==> config.mk <==
export PLATFORM = ihp-sg13g2
export DESIGN_NAME = pipeline_control_unit
export DESIGN_NICKNAME = d
export VERILOG_FILES = /design/src/rtl/core_ctrl_pkg.sv /design/src/rtl/sat_counter.sv /design/src/rtl/pipeline_control_unit.sv
export SDC_FILE = /design/constraint.sdc
export NUM_CORES = 1
export LEC_CHECK = 0
export BUFFER_PORTS_ARGS = -buffer_cell sg13g2_buf_2
export CORE_MARGIN = 20
export CORE_UTILIZATION = 60
export CTS_CLUSTER_DIAMETER = 120
export CTS_CLUSTER_SIZE = 4
export DETAILED_ROUTE_END_ITERATION = 7
export PLACE_DENSITY = 0.87
export SLEW_MARGIN = 20
export SYNTH_ARGS = -nofsm -noshare
export SYNTH_HDL_FRONTEND = slang
export SYNTH_SLANG_ARGS = --single-unit
export TNS_END_PERCENT = 100
==> constraint.sdc <==
create_clock -name clk -period 2.8 [get_ports clk]
set_input_delay 0.42 -clock clk [delete_from_list [all_inputs] [get_ports clk]]
set_output_delay 0.42 -clock clk [all_outputs]
set_load 0.02 [all_outputs]
==> src/rtl/core_ctrl_pkg.sv <==
// Shared types for the core pipeline sequencer: FSM state encoding and the
// hazard-unit request code.
package core_ctrl_pkg;

    typedef enum logic [1:0] {
        ST_RUN        = 2'd0,
        ST_LOAD_STALL = 2'd1,
        ST_MEM_WAIT   = 2'd2,
        ST_HALT       = 2'd3
    } ctrl_state_t;

    localparam logic [1:0] HAZ_REQ = 2'b01;

endpackage

==> src/rtl/sat_counter.sv <==
// Saturating up-counter with synchronous clear (clear wins over increment).
// One-cycle update latency; no backpressure, holds at all-ones.
module sat_counter #(
    parameter int CNT_W = 16
) (
    input  logic             clk,
    input  logic             rst_n,
    input  logic             i_inc,
    input  logic             i_clr,
    output logic [CNT_W-1:0] o_count
);

    logic [CNT_W-1:0] r_count;

    always_ff @(posedge clk or negedge rst_n) begin
        if (!rst_n) begin
            r_count <= '0;
        end else if (i_clr) begin
            r_count <= '0;
        end else if (i_inc && (r_count != {CNT_W{1'b1}})) begin
            r_count <= r_count + {{(CNT_W-1){1'b0}}, 1'b1};
        end
    end

    assign o_count = r_count;

endmodule

==> src/rtl/pipeline_control_unit.sv <==
// Pipeline sequencer: per-stage enable/clear strobes, Mealy (zero-cycle) from state and inputs.
// Stalls on load-use, memory wait and halt; memory wait has top priority.
module pipeline_control_unit
    import core_ctrl_pkg::*;
#(
    parameter int LOAD_STALL_CYCLES = 1,
    parameter int MEM_TIMEOUT       = 15,
    parameter int CNT_W             = 16
) (
    input  logic             clk,
    input  logic             rst_n,
    input  logic [1:0]       hazard_nop,
    input  logic [1:0]       hazard_flush,
    input  logic             mem_req,
    input  logic             mem_ready,
    input  logic             halt_req,
    input  logic             resume,
    input  logic             cnt_clr,
    output logic             pc_en,
    output logic             if_id_en,
    output logic             if_id_clr,
    output logic             id_ex_en,
    output logic             id_ex_clr,
    output logic             ex_mem_en,
    output logic             mem_wb_en,
    output logic             mem_wb_clr,
    output logic             halted,
    output logic             mem_error,
    output logic [CNT_W-1:0] stall_count,
    output logic [CNT_W-1:0] flush_count
);

    localparam logic [7:0] TIMEOUT  = 8'(MEM_TIMEOUT);
    localparam logic [2:0] LS_EXTRA = 3'(LOAD_STALL_CYCLES - 1);

    ctrl_state_t r_state, w_state_nxt;
    logic [7:0]  r_timer, w_timer_nxt;
    logic [2:0]  r_ls_left, w_ls_left_nxt;
    logic        r_mem_error, w_mem_error_nxt;
    logic        w_mem_wait, w_flush_req, w_nop_req;
    logic        w_stall_inc, w_flush_inc;

    assign w_mem_wait  = mem_req && !mem_ready;
    assign w_flush_req = (hazard_flush == HAZ_REQ);
    assign w_nop_req   = (hazard_nop == HAZ_REQ);

    always_comb begin
        pc_en           = 1'b1;
        if_id_en        = 1'b1;
        if_id_clr       = 1'b0;
        id_ex_en        = 1'b1;
        id_ex_clr       = 1'b0;
        ex_mem_en       = 1'b1;
        mem_wb_en       = 1'b1;
        mem_wb_clr      = 1'b0;
        w_state_nxt     = r_state;
        w_timer_nxt     = r_timer;
        w_ls_left_nxt   = r_ls_left;
        w_mem_error_nxt = r_mem_error;
        w_flush_inc     = 1'b0;

        case (r_state)
            ST_RUN, ST_LOAD_STALL: begin
                if (w_mem_wait) begin
                    // Freeze everything and squash whatever would leave MEM; a pending bubble count is dropped.
                    pc_en         = 1'b0;
                    if_id_en      = 1'b0;
                    id_ex_en      = 1'b0;
                    ex_mem_en     = 1'b0;
                    mem_wb_en     = 1'b0;
                    mem_wb_clr    = 1'b1;
                    w_timer_nxt   = 8'd1;
                    w_ls_left_nxt = 3'd0;
                    if (TIMEOUT <= 8'd1) begin
                        w_mem_error_nxt = 1'b1;
                        w_state_nxt     = ST_HALT;
                    end else begin
                        w_state_nxt = ST_MEM_WAIT;
                    end
                end else if (r_state == ST_LOAD_STALL) begin
                    pc_en         = 1'b0;
                    if_id_en      = 1'b0;
                    id_ex_clr     = 1'b1;
                    w_ls_left_nxt = r_ls_left - 3'd1;
                    if (r_ls_left <= 3'd1) begin
                        w_state_nxt = ST_RUN;
                    end
                end else if (w_flush_req) begin
                    if_id_clr   = 1'b1;
                    w_flush_inc = 1'b1;
                end else if (w_nop_req) begin
                    pc_en     = 1'b0;
                    if_id_en  = 1'b0;
                    id_ex_clr = 1'b1;
                    if (LS_EXTRA != 3'd0) begin
                        w_ls_left_nxt = LS_EXTRA;
                        w_state_nxt   = ST_LOAD_STALL;
                    end
                end else if (halt_req) begin
                    w_state_nxt = ST_HALT;
                end
            end
            ST_MEM_WAIT: begin
                if (mem_ready) begin
                    w_state_nxt = ST_RUN;
                end else begin
                    pc_en       = 1'b0;
                    if_id_en    = 1'b0;
                    id_ex_en    = 1'b0;
                    ex_mem_en   = 1'b0;
                    mem_wb_en   = 1'b0;
                    mem_wb_clr  = 1'b1;
                    w_timer_nxt = r_timer + 8'd1;
                    if (w_timer_nxt >= TIMEOUT) begin
                        w_mem_error_nxt = 1'b1;
                        w_state_nxt     = ST_HALT;
                    end
                end
            end
            ST_HALT: begin
                if (resume) begin
                    w_state_nxt     = ST_RUN;
                    w_mem_error_nxt = 1'b0;
                end else begin
                    // Front end frozen with bubbles injected; back end keeps draining.
                    pc_en     = 1'b0;
                    if_id_en  = 1'b0;
                    id_ex_clr = 1'b1;
                end
            end
            default: begin
                w_state_nxt = ST_RUN;
            end
        endcase
    end

    always_ff @(posedge clk or negedge rst_n) begin
        if (!rst_n) begin
            r_state     <= ST_RUN;
            r_timer     <= 8'd0;
            r_ls_left   <= 3'd0;
            r_mem_error <= 1'b0;
        end else begin
            r_state     <= w_state_nxt;
            r_timer     <= w_timer_nxt;
            r_ls_left   <= w_ls_left_nxt;
            r_mem_error <= w_mem_error_nxt;
        end
    end

    assign w_stall_inc = !pc_en && (r_state != ST_HALT);
    assign halted      = (r_state == ST_HALT);
    assign mem_error   = r_mem_error;

    sat_counter #(.CNT_W(CNT_W)) u_stall_cnt (
        .clk     (clk),
        .rst_n   (rst_n),
        .i_inc   (w_stall_inc),
        .i_clr   (cnt_clr),
        .o_count (stall_count)
    );

    sat_counter #(.CNT_W(CNT_W)) u_flush_cnt (
        .clk     (clk),
        .rst_n   (rst_n),
        .i_inc   (w_flush_inc),
        .i_clr   (cnt_clr),
        .o_count (flush_count)
    );

endmodule

### Word level (Yosys, flattened, before mapping)

Index checks and enable logic that the tools add are counted.

| storage, ports and cells | value |
|---|---|
| register bits after elaboration | 46 |
| input bits | 11 |
| output and inout port bits | 42 |

| operators by class | value |
|---|---|
| add/subtract/negate cells | 4 |
| $lt $le $gt $ge | 2 |
| equal/unequal tests | 17 |
| multiplexer cells | 45 |
| reductions and logical operators | 17 |

Operators by type and width:

| operator | number |
|---|---|
| $mux W16 | 4 |
| $add A16 B1 Y16 const B | 2 |
| $ne A16 B16 Y1 const B | 2 |
| $mux W1 | 21 |
| $mux W2 | 9 |
| $mux W8 | 2 |
| $ne A4 B4 Y1 const B | 4 |
| $pmux W8 S2 | 1 |
| $ne A2 B2 Y1 const B | 5 |
| $reduce_bool A2 Y1 | 5 |
| $add A8 B1 Y8 const B | 1 |
| $ge A8 B4 Y1 const B | 1 |
| $pmux W1 S2 | 4 |
| $eq A2 B1 Y1 const B | 3 |
| $mux W3 | 2 |
| $pmux W2 S3 | 1 |
| $reduce_and A6 Y1 | 1 |
| $eq A2 B2 Y1 const B | 2 |
| $logic_and A1 B1 Y1 | 4 |
| $reduce_and A4 Y1 | 1 |
| $le A3 B1 Y1 const B | 1 |
| $ne A3 B3 Y1 const B | 1 |
| $pmux W1 S3 | 1 |
| $reduce_and A3 Y1 | 1 |
| 5 further kinds | 6 |

### Depth between registers and ports, before layout

Gate-level depths: netlist (run 1).

| logic depth | value |
|---|---|
| depth after elaboration | 11 |
| mapped depth | 8 |
| mapped depth without buffers | 6 |

### By module

A second synthesis (run 1) with hierarchy kept.

| second synthesis, totals | value |
|---|---|
| cells, all modules | 285 |
| area, all modules | 4526.7 µm² |

By module, submodules not included:

| module | instances | cells an instance | area each (µm²) | seq. area each (µm²) |
|---|---|---|---|---|
| sat_counter | 2 | 89 | 1466.0 | 783.8 |
| pipeline_control_unit | 1 | 107 | 1594.6 | 685.8 |

### Worst setup path after synthesis (run 1)

OpenSTA, ideal clock, no wires.

| timing | value |
|---|---|
| path type | input-to-output |
| start | input hazard_flush[1] |
| end | output pc_en |
| arrival | 1.060 ns |
| data required time | 2.380 ns |
| path slack | 1.320 ns |
| stages | 4 |
| buffers on the path | 1 |
| path through | nand2b_1 > a21o_1 > o21ai_1 > buf_1 |

| on the way | value |
|---|---|
| cells in the longest elaborated chain, start to end | 5 |

RTL lines:

| item | RTL line | source |
|---|---|---|
| start: declaration | pipeline_control_unit.sv:13 | `input logic [1:0] hazard_flush,` |
| $eq A2 B1 Y1 | pipeline_control_unit.sv:44 | `assign w_flush_req = (hazard_flush == HAZ_REQ);` |
| $mux W1 (3 in series) | -- |  |
| $pmux W1 S3 | -- |  |
| end: declaration | pipeline_control_unit.sv:19 | `output logic pc_en,` |

Every way passes these cells.

### Worst setup path after layout (run 1)

| timing | value |
|---|---|
| start | register r_state[1] |
| end | register u_stall_cnt.r_count[5] (netlist: u_stall_cnt.o_count[5]) |

| on the way | value |
|---|---|
| cells in the longest elaborated chain, start to end | 8 |
| elaborated cells on any way between the ends | 13 |
| classes of those cells | 4 x eq/ne; 3 x mux; 6 x reduce/logical |

RTL lines:

| item | RTL line | source |
|---|---|---|
| start: declaration | pipeline_control_unit.sv:36 | `ctrl_state_t r_state, w_state_nxt;` |
| start signal: assignment | pipeline_control_unit.sv:144 | `r_state <= w_state_nxt;` |
| $eq A2 B1 Y1 | pipeline_control_unit.sv:62, pipeline_control_unit.sv:80 |  |
| $mux W1 | pipeline_control_unit.sv:80 | `end else if (r_state == ST_LOAD_STALL) begin` |
| $mux W1 | pipeline_control_unit.sv:64 | `if (w_mem_wait) begin` |
| $pmux W1 S3 | pipeline_control_unit.sv:62 | `case (r_state)` |
| $logic_not A1 Y1 | pipeline_control_unit.sv:151 | `assign w_stall_inc = !pc_en && (r_state != ST_HALT);` |
| $logic_and A1 B1 Y1 (*) | pipeline_control_unit.sv:151 |  |
| $logic_and A1 B1 Y1 (*) | sat_counter.sv:20 | `end else if (i_inc && (r_count != {CNT_W{1'b1}})) begin` |
| $reduce_bool A2 Y1 (no source line) (*) | -- |  |
| end signal: assignment | sat_counter.sv:21 | `r_count <= r_count + {{(CNT_W-1){1'b0}}, 1'b1};` |
| end: declaration | sat_counter.sv:13 | `logic [CNT_W-1:0] r_count;` |

Every way passes the cells marked *; elsewhere a longest branch is shown, timed or not.
A chain may end at the register's enable or synchronous reset.

==> impl_metrics.py, run 1 <==
metrics = {
    "detailed_routing": {
        "wire_per_inst_um": 23.54,
        "first_iter_violations": 201,
        "drc": 0,
        "num_vias": 2248,
        "routed-wl-metal4_um": 245,
        "drt_first_pass_iters": 4,
        "via_per_inst": 6.193,
        "wirelength_metal2_um": 4819,
        "drt.antenna.violating_nets": 0,
        "finalWirelength_um": 8544,
        "wl_metal3_um": 3479,
    },
    "clock_tree": {
        "cts_tree": "built",
        "clockBufferDepth": 2,
        "ctsHoldBuffers": 0,
        "cts_resized": 0,
        "cts_setup_buffers": 0,
        "numCtsBuffers": 9,
        "worstSkewPairLatency_ns": 0.24,
        "h-tree-depth": 3,
        "clock-root-buffer": "buf_4",
        "cts.sinks": 46,
        "clkSlewWorstSetupHoldPaths_ns": 0.05,
    },
    "sta": {
        "finalSetupViolCount": 0,
        "hold_viol": 0,
        "relSlewSlack_pct": 83.78,
        "rsz0062_at_grt": "false",
        "drv_slew": 0,
        "max_freq_ghz": 0.6016,
        "whs_ns": 0.2901,
        "drv_fanout": 0,
        "tightest_slew_ns": 0.4066,
        "period_share_pct": 59.36,
        "clock_skew_ns": 0.01050,
        "tns_ns": 0,
        "fin_crit_ns": 1.662,
    },
    "critical_path": {
        "arrival_ns": 1.78,
        "rrSetupSlack_ns": 1.14,
        "required_ns": 2.91,
        "cp-start-kind": "flip-flop",
        "cp-end-kind": "flip-flop",
        "crit_type": "reg -> reg",
        "cp_max_fo": 8,
    },
    "layout": {
        "diodes": 0,
        "finalNetCount": 374,
        "areaGrowthSynthToFinish_pct": 12.69,
        "drive_gt1_share_pct": 17.91,
        "design_area_um2": 5302,
    },
    "power_and_ir_drop": {
        "ir_worst_vdd_mv": 2.238,
        "swShare_pct": 25.34,
        "total_power_mw": 1.705,
        "p_clk_share_pct": 15.3,
        "cellLeakagePower_nw": 154.8,
        "combPwrFrac_pct": 22.6,
        "p_per_area_nw_per_um2": 321.6,
        "seqPwrFrac_pct": 62.1,
        "intPower_mw": 1.273,
        "p_sw_mw": 0.4320,
    },
    "floorplanning": {
        "die_area_um2": 16530,
        "rows": 22,
        "coreArea_um2": 7345,
        "dieHeight_um": 128.6,
        "initial_utilization_pct": 64.06,
        "io_pins": 53,
        "dieWidth_um": 128.6,
        "nWellTaps": 0,
    },
    "global_routing": {
        "grt_max_degree": 9,
        "grt_pass1_vias": 2289,
        "antenna_found_initial": 0,
        "grt_usage_pct": 7.481,
        "grt_overflow": 0,
        "grt_pass1_wl_um": 13770,
    },
    "synth": {
        "syn_inst": 297,
        "synthesis.nets": 308,
        "yosys.area_share.simple_pct": 27.77,
        "syn_area_per_cell_um2": 15.84,
        "ys_types": 32,
        "synth_area_leader_cell": "dfrbpq_1",
        "ys_ff_latch": 46,
        "yosysSeqAreaShare_pct": 47.90,
        "synth_common_cells": "dfrbpq_1 (46), nor2_1 (32), o21ai_1 (28)",
        "synthTopCellsByArea": "dfrbpq_1 (48%), o21ai_1 (5.4%), nor2_1 (4.9%), a21oi_1 (4.8%), mux2_1 (4.2%)",
        "synth_top_cell_area_share_pct": 47.90,
        "synth_mux_area_share_pct": 4.242,
        "synth_most_common_cell": "dfrbpq_1",
        "synth_compound_area_share_pct": 13.11,
        "yosys.area_share.xor_xnor_pct": 1.851,
        "synth_comb_area_leader": "simple AND/OR/NAND/NOR gates",
        "ys.flop_type": "dfrbpq_1",
        "ys_warn_count": 1,
        "syn_area_um2": 4705,
    },
    "outcome": {
        "status": "completed",
    },
    "placement": {
        "dpl_cell_area_um2": 5160,
        "port_buffers": 52,
        "gp_congestion": 0.5125,
        "dp_hpwl_um": 6758,
    },
    "hold_path": {
        "hp-class": "reg -> reg",
    },
    "job": {
        "drv_cap": 0,
    },
}
layer usage:
layer | GRT usage, % | share of wire (%) | vias up
Metal1 | - | - | 1208
Metal2 | 19.52 | 56 | 991
Metal3 | 11.29 | 41 | 49
Metal4 | 0.1155 | 2.9 | 0
Metal5 | 0 | 0 | -
cell usage in the layout, fill, tap and decap left out, drive strengths merged, types with 6 or more instances in the layout:
cell	netlist	layout
and4	6	6
nand4	12	12
a21oi	26	26
inv	20	22
nand3	7	7
or3	7	7
buf	13	77
nand2	15	15
nor2	32	32
o21ai	28	28
and3	6	6
nor2b	10	10
nor3	15	15
dfrbpq	46	46
nand2b	7	7
mux2	11	11
and2	8	8
logic make-up (layout without fill, tap and decap cells):
logic type / after synthesis / count (layout)
multiplexers: 11 / 11
flip-flops: 46 / 46
XOR/XNOR: 6 / 6
AO/OA/AOI/OAI: 64 / 64
AND/OR/NAND/NOR: 137 / 137
buffers and inverters: 33 / 99
critical path, stage by stage, from the launching register on:
cell	delay, ns
dfrbpq_1	0.22
buf_1	0.17
nand2b_1	0.13
a21o_1	0.20
inv_1	0.13
a21oi_2	0.08
buf_1	0.14
buf_1	0.15
nor3_1	0.15
mux2_1	0.18
metrics by stage:
stage / setup WS (ns) / cells / util, %
2_1_floorplan: 1.320 / 297 / -
3_3_place_gp: 1.203 / 352 / 70.26
3_5_place_dp: 1.107 / 352 / 70.26
4_1_cts: 1.153 / 363 / 72.18
5_1_grt: 0.9705 / 363 / 72.18
6_report: 1.138 / 363 / 72.18
worst paths after layout:
path	from	to	cells past startpoint
setup / recovery	r_state[1]	u_stall_cnt.o_count[5]	9
hold / removal	r_ls_left[0]	r_ls_left[0]	2
setup reg to reg	r_state[1]	u_stall_cnt.o_count[5]	9
hold reg to reg	r_ls_left[0]	r_ls_left[0]	2
max in group asynchronous	rst_n	u_flush_cnt.o_count[12]	3
min in group asynchronous	rst_n	u_stall_cnt.o_count[15]	1
power groups by stage:
stage / sequential [mW] / combinational, mW / clock, mW
4_1_cts: 1.06 / 0.387 / 0.266
3_5_place_dp: 1.07 / 0.387 / 0
6_report: 1.06 / 0.386 / 0.260
2_1_floorplan: 1.06 / 0.293 / 0
5_1_grt: 1.07 / 0.425 / 0.291
3_3_place_gp: 1.07 / 0.378 / 0
final cells by class:
class / count / area, um2
multi-input cells: 218 / 2210
inverters: 20 / 108.9
clock inverters: 2 / 10.89
fillers: 351 / 2043
flip-flops and latches: 46 / 2253
repair buffers: 68 / 587.9
clock buffers: 9 / 130.6
flip-flops by register name, summed over array words and instances (netlist names):
register / flops
u_flush_cnt.o_count: 16
r_state: 2
mem_error: 1
u_stall_cnt.o_count: 16
r_timer: 8
r_ls_left: 3
Power figures use the tool's default switching activity.
==> run 2, diff against run 1 <==
--- a/config.mk
+++ b/config.mk
@@ -7,11 +7,11 @@
 export LEC_CHECK = 0
 export BUFFER_PORTS_ARGS = -buffer_cell sg13g2_buf_2
 export CORE_MARGIN = 20
-export CORE_UTILIZATION = 60
+export CORE_UTILIZATION = 51
 export CTS_CLUSTER_DIAMETER = 120
 export CTS_CLUSTER_SIZE = 4
 export DETAILED_ROUTE_END_ITERATION = 7
-export PLACE_DENSITY = 0.87
+export PLACE_DENSITY = 0.78
 export SLEW_MARGIN = 20
 export SYNTH_ARGS = -nofsm -noshare
 export SYNTH_HDL_FRONTEND = slang
==> constraint.sdc (replaced) <==
create_clock -name clk -period 1.5 [get_ports clk]
set_input_delay 0.225 -clock clk [delete_from_list [all_inputs] [get_ports clk]]
set_output_delay 0.225 -clock clk [all_outputs]
set_load 0.02 [all_outputs]
==> impl_metrics.py, run 2 (same netlist as run 1, synthesis figures left out) <==
metrics = {
    "outcome": {
        "status": "completed",
    },
    "sta": {
        "whs_ns": 0.1568,
        "clock_skew_ns": 0.006363,
        "tns_ns": 0,
        "setup_ws_ns": 0.1312,
        "rsz0062_at_grt": "false",
        "hold_viol": 0,
        "tightest_slew_ns": 0.4370,
        "drv_slew": 0,
        "finalSetupViolCount": 0,
        "relSlewSlack_pct": 82.57,
        "period_share_pct": 91.26,
        "max_freq_ghz": 0.7306,
        "drv_fanout": 0,
        "fin_crit_ns": 1.369,
    },
    "floorplanning": {
        "io_pins": 53,
        "dieHeight_um": 136.0,
        "die_area_um2": 18510,
        "nWellTaps": 0,
        "rows": 24,
        "dieWidth_um": 136.0,
        "initial_utilization_pct": 54.29,
        "coreArea_um2": 8666,
    },
    "hold_path": {
        "hp-class": "in -> reg",
    },
    "layout": {
        "mostFrequentLayoutCells": "buf_2 (54), dfrbpq_1 (46), nor2_1 (32), o21ai_1 (28), a21oi_1 (25)",
        "finalNetCount": 379,
        "diodes": 0,
        "fin_util_pct": 61.85,
        "mostFrequentLayoutCell": "buf_2",
        "drive_gt1_share_pct": 18.75,
        "areaGrowthSynthToFinish_pct": 13.92,
    },
    "power_and_ir_drop": {
        "ir_worst_vdd_mv": 6.285,
        "total_power_mw": 3.205,
        "p_per_area_nw_per_um2": 598.0,
        "cellLeakagePower_nw": 231.4,
    },
    "clock_tree": {
        "clockBufferDepth": 2,
        "clkSlewWorstSetupHoldPaths_ns": 0.05,
        "cts_setup_buffers": 0,
        "clock-root-buffer": "buf_4",
        "cts_tree": "built",
        "h-tree-depth": 3,
        "ctsHoldBuffers": 0,
        "worstSkewPairLatency_ns": 0.23,
        "cts_resized": 0,
        "cts.sinks": 46,
        "numCtsBuffers": 9,
    },
    "critical_path": {
        "crit_type": "reg -> out",
        "cp-start-kind": "flip-flop",
        "required_ns": 1.27,
        "cp-end-kind": "primary output",
        "arrival_ns": 1.14,
        "cp_max_fo": 7,
    },
    "job": {
        "drv_cap": 0,
    },
    "placement": {
        "dp_slack_ns": 0.1152,
        "port_buffers": 52,
        "gp_congestion": 0.5179,
        "dp_hpwl_um": 6721,
    },
    "global_routing": {
        "grt_max_degree": 9,
        "grt_usage_pct": 6.730,
        "antenna_found_initial": 0,
        "grt_pass1_vias": 2290,
        "grt_overflow": 0,
        "grt_pass1_wl_um": 13830,
    },
    "detailed_routing": {
        "routed-wl-metal4_um": 149,
        "via_per_inst": 6.122,
        "finalWirelength_um": 8732,
        "drt_first_pass_iters": 4,
        "drc": 0,
        "num_vias": 2253,
        "wl_metal3_um": 3815,
        "drt.antenna.violating_nets": 0,
        "wirelength_metal2_um": 4767,
        "first_iter_violations": 104,
        "wire_per_inst_um": 23.73,
    },
}
-- run 2: critical path, cell delays in order, from the launching register on --
cell and delay (ns):
dfrbpq_1 0.26, buf_1 0.17, inv_2 0.09, nor2_1 0.13, nand2b_1 0.10, o21ai_1 0.05, buf_2 0.12
-- run 2: metrics by stage --
step,cells,area (um2)
floorplan,297,4705
global placement,357,5216
detailed placement,357,5216
CTS,368,5358
global route,368,5360
finish,368,5360
-- run 2: layout make-up --
cell class                 count  area (um2)
clock inverter                 2       10.89
fill                         454        3306
timing repair buffer          73       644.1
multi-input combinational    218        2210
clock buffer                   9       130.6
inverter                      20       110.7
sequential                    46        2253
-- run 2: metal layers --
layer,track usage [%],share of wire (%),vias to the layer above
Metal1,-,-,1219
Metal2,17.42,55,999
Metal3,10.35,44,35
Metal4,0,1.7,0
Metal5,0,0,-
-- run 2: worst paths after layout --
check	start	endpoint	slack [ns]	cells past startpoint
min in group asynchronous	rst_n	r_timer[6]	0.22	1
max in group asynchronous	rst_n	u_flush_cnt.o_count[10]	0.82	3
worst max register to register	r_state[1]	u_stall_cnt.o_count[6]	0.15	8
worst min-delay path	resume	mem_error	0.16	2
worst max-delay path	r_state[1]	id_ex_clr	0.13	6
worst min register to register	r_ls_left[0]	r_ls_left[0]	0.29	2
-- run 2: where the power goes --
part           switching [mW]  internal, mW
clock network           0.269         0.225
registers               0.108          1.87
logic                   0.438         0.292
==> run 3, diff against run 2 <==
--- a/config.mk
+++ b/config.mk
@@ -7,11 +7,11 @@
 export LEC_CHECK = 0
 export BUFFER_PORTS_ARGS = -buffer_cell sg13g2_buf_2
 export CORE_MARGIN = 20
-export CORE_UTILIZATION = 51
+export CORE_UTILIZATION = 56
 export CTS_CLUSTER_DIAMETER = 120
 export CTS_CLUSTER_SIZE = 4
 export DETAILED_ROUTE_END_ITERATION = 7
-export PLACE_DENSITY = 0.78
+export PLACE_DENSITY = 0.82
 export SLEW_MARGIN = 20
 export SYNTH_ARGS = -nofsm -noshare
 export SYNTH_HDL_FRONTEND = slang
==> constraint.sdc (replaced) <==
create_clock -name clk -period 1.4 [get_ports clk]
set_input_delay 0.21 -clock clk [delete_from_list [all_inputs] [get_ports clk]]
set_output_delay 0.21 -clock clk [all_outputs]
set_load 0.05 [all_outputs]
==> impl_metrics.py, run 3 (same netlist as run 1, synthesis figures left out) <==
metrics = {
    "layout": {
        "final_cells": 372,
        "mostFrequentLayoutCells": "buf_2 (57), dfrbpq_1 (41), nor2_1 (32), o21ai_1 (28), a21oi_1 (25)",
        "finalNetCount": 383,
        "mostFrequentLayoutCell": "buf_2",
        "areaGrowthSynthToFinish_pct": 14.77,
        "diodes": 0,
        "drive_gt1_share_pct": 20.97,
        "design_area_um2": 5400,
        "fin_util_pct": 68.10,
    },
    "critical_path": {
        "r2r-start": "u_stall_cnt.o_count[1]",
        "cp_max_fo": 7,
        "cp-end-kind": "primary output",
        "cp_slowest_stage_delay_ns": 0.23,
        "required_ns": 1.19,
        "cp_common_cell": "buf_2",
        "slowest_stage": "dfrbpq_2",
        "arrival_ns": 1.10,
        "cp-start-kind": "flip-flop",
        "crit_type": "reg -> out",
        "path_cells": "buf_2 -> inv_2 -> nor2_1 -> nand2b_1 -> o21ai_1 -> buf_2",
        "critPathLaunch": "r_state[1]",
    },
    "sta": {
        "drv_slew": 0,
        "hold_viol": 0,
        "rsz0062_at_grt": "false",
        "period_share_pct": 93.42,
        "tns_ns": 0,
        "tightest_slew_ns": 0.2568,
        "drv_fanout": 0,
        "relSlewSlack_pct": 89.76,
        "fin_crit_ns": 1.308,
        "finalSetupViolCount": 0,
        "setup_ws_ns": 0.09213,
        "max_freq_ghz": 0.7646,
        "clock_skew_ns": 0.006368,
    },
    "placement": {
        "dpl_cell_area_um2": 5255,
        "dp_hpwl_um": 6887,
        "dp.cells": 361,
        "gp_congestion": 0.5176,
        "dp_slack_ns": 0.07197,
        "port_buffers": 52,
    },
    "clock_tree": {
        "numCtsBuffers": 9,
        "clock-root-buffer": "buf_4",
        "cts_tree": "built",
        "clockBufferDepth": 2,
        "cts.sinks": 46,
        "cts_setup_buffers": 0,
        "worstSkewPairLatency_ns": 0.23,
        "h-tree-depth": 3,
        "clkSlewWorstSetupHoldPaths_ns": 0.05,
    },
    "floorplanning": {
        "dieWidth_um": 131.7,
        "dieHeight_um": 131.7,
        "die_area_um2": 17330,
        "rows": 23,
        "nWellTaps": 0,
        "initial_utilization_pct": 59.34,
        "io_pins": 53,
        "coreArea_um2": 7929,
    },
    "global_routing": {
        "grt_overflow": 0,
        "grt_max_degree": 9,
        "grt_pass1_wl_um": 14050,
        "antenna_found_initial": 0,
        "grt_pass1_vias": 2277,
        "grt_usage_pct": 7.140,
    },
    "job": {
        "drv_cap": 0,
    },
    "detailed_routing": {
        "via_per_inst": 6.234,
        "drt_first_pass_iters": 4,
        "num_vias": 2319,
        "drc": 0,
        "drt.antenna.violating_nets": 0,
        "wire_per_inst_um": 23.72,
        "finalWirelength_um": 8825,
        "first_iter_violations": 110,
    },
    "hold_path": {
        "holdCritStartpoint": "cnt_clr",
        "hp-class": "in -> reg",
    },
    "power_and_ir_drop": {
        "ir_worst_vdd_mv": 10.07,
        "cellLeakagePower_nw": 183.1,
        "p_per_area_nw_per_um2": 666.4,
    },
    "outcome": {
        "status": "completed",
    },
}
==> run 3: path summary, 6_finish.rpt <==
check                      depth (start not counted)                       to  slack (ns)
setup reg to reg                                   5  u_stall_cnt.o_count[12]        0.10
max in group asynchronous                          3   u_stall_cnt.o_count[3]        0.80
hold / removal                                     2   u_flush_cnt.o_count[3]        0.14
setup / recovery                                   6                id_ex_clr        0.09
hold reg to reg                                    2             r_ls_left[0]        0.29
min in group asynchronous                          1               r_timer[6]        0.18
==> run 3: power by group <==
group          internal, mW  switching (mW)  total, mW
clock                 0.240           0.274      0.515
combinational         0.323           0.619      0.942
sequential             2.02           0.126       2.14
==> run 3: what timing repair did <==
item                                    in CTS  in global routing
hold buffers                                 0                  0
endpoints found under the hold margin        0                  0
endpoints found under the setup margin       0                  3
gates resized for setup                      0                  2
==> run 3: metrics by stage <==
| stage | hold slack [ns] | total power, mW |
|---|---|---|
| finish | 0.1423 | 3.598 |
| global route | 0.1304 | 3.737 |
| CTS | 0.1286 | 3.608 |
| detailed placement | 0.2770 | 3.098 |
| global placement | 0.2711 | 3.064 |
| floorplan | 0.2604 | 2.881 |
==> run 3: final cells by class <==
| type | instances | area, um2 |
|---|---|---|
| Clock buffer | 9 | 130.6 |
| Sequential cell | 46 | 2263 |
| Multi-Input combinational cell | 218 | 2210 |
| Clock inverter | 2 | 10.89 |
| Timing Repair Buffer | 77 | 669.5 |
| Fill cell | 401 | 2529 |
| Inverter | 20 | 116.1 |
==> run 3: layer usage <==
| metal | wire length (um) | GRT usage (%) | up-vias |
|---|---|---|---|
| Metal1 | - | - | 1225 |
| Metal2 | 4885 | 18.90 | 1045 |
| Metal3 | 3738 | 10.70 | 46 |
| Metal4 | 194 | 0 | 3 |
| Metal5 | 7 | 0 | - |
==> run 3: worst max-delay path: cells and delay by family, from the launching register on <==
family                 cells  cell delay (ns)
buffers and inverters      3             0.36
DFF                        1             0.23
and+or+nand+nor            2             0.23
AOI/OAI and AO/OA          1             0.05
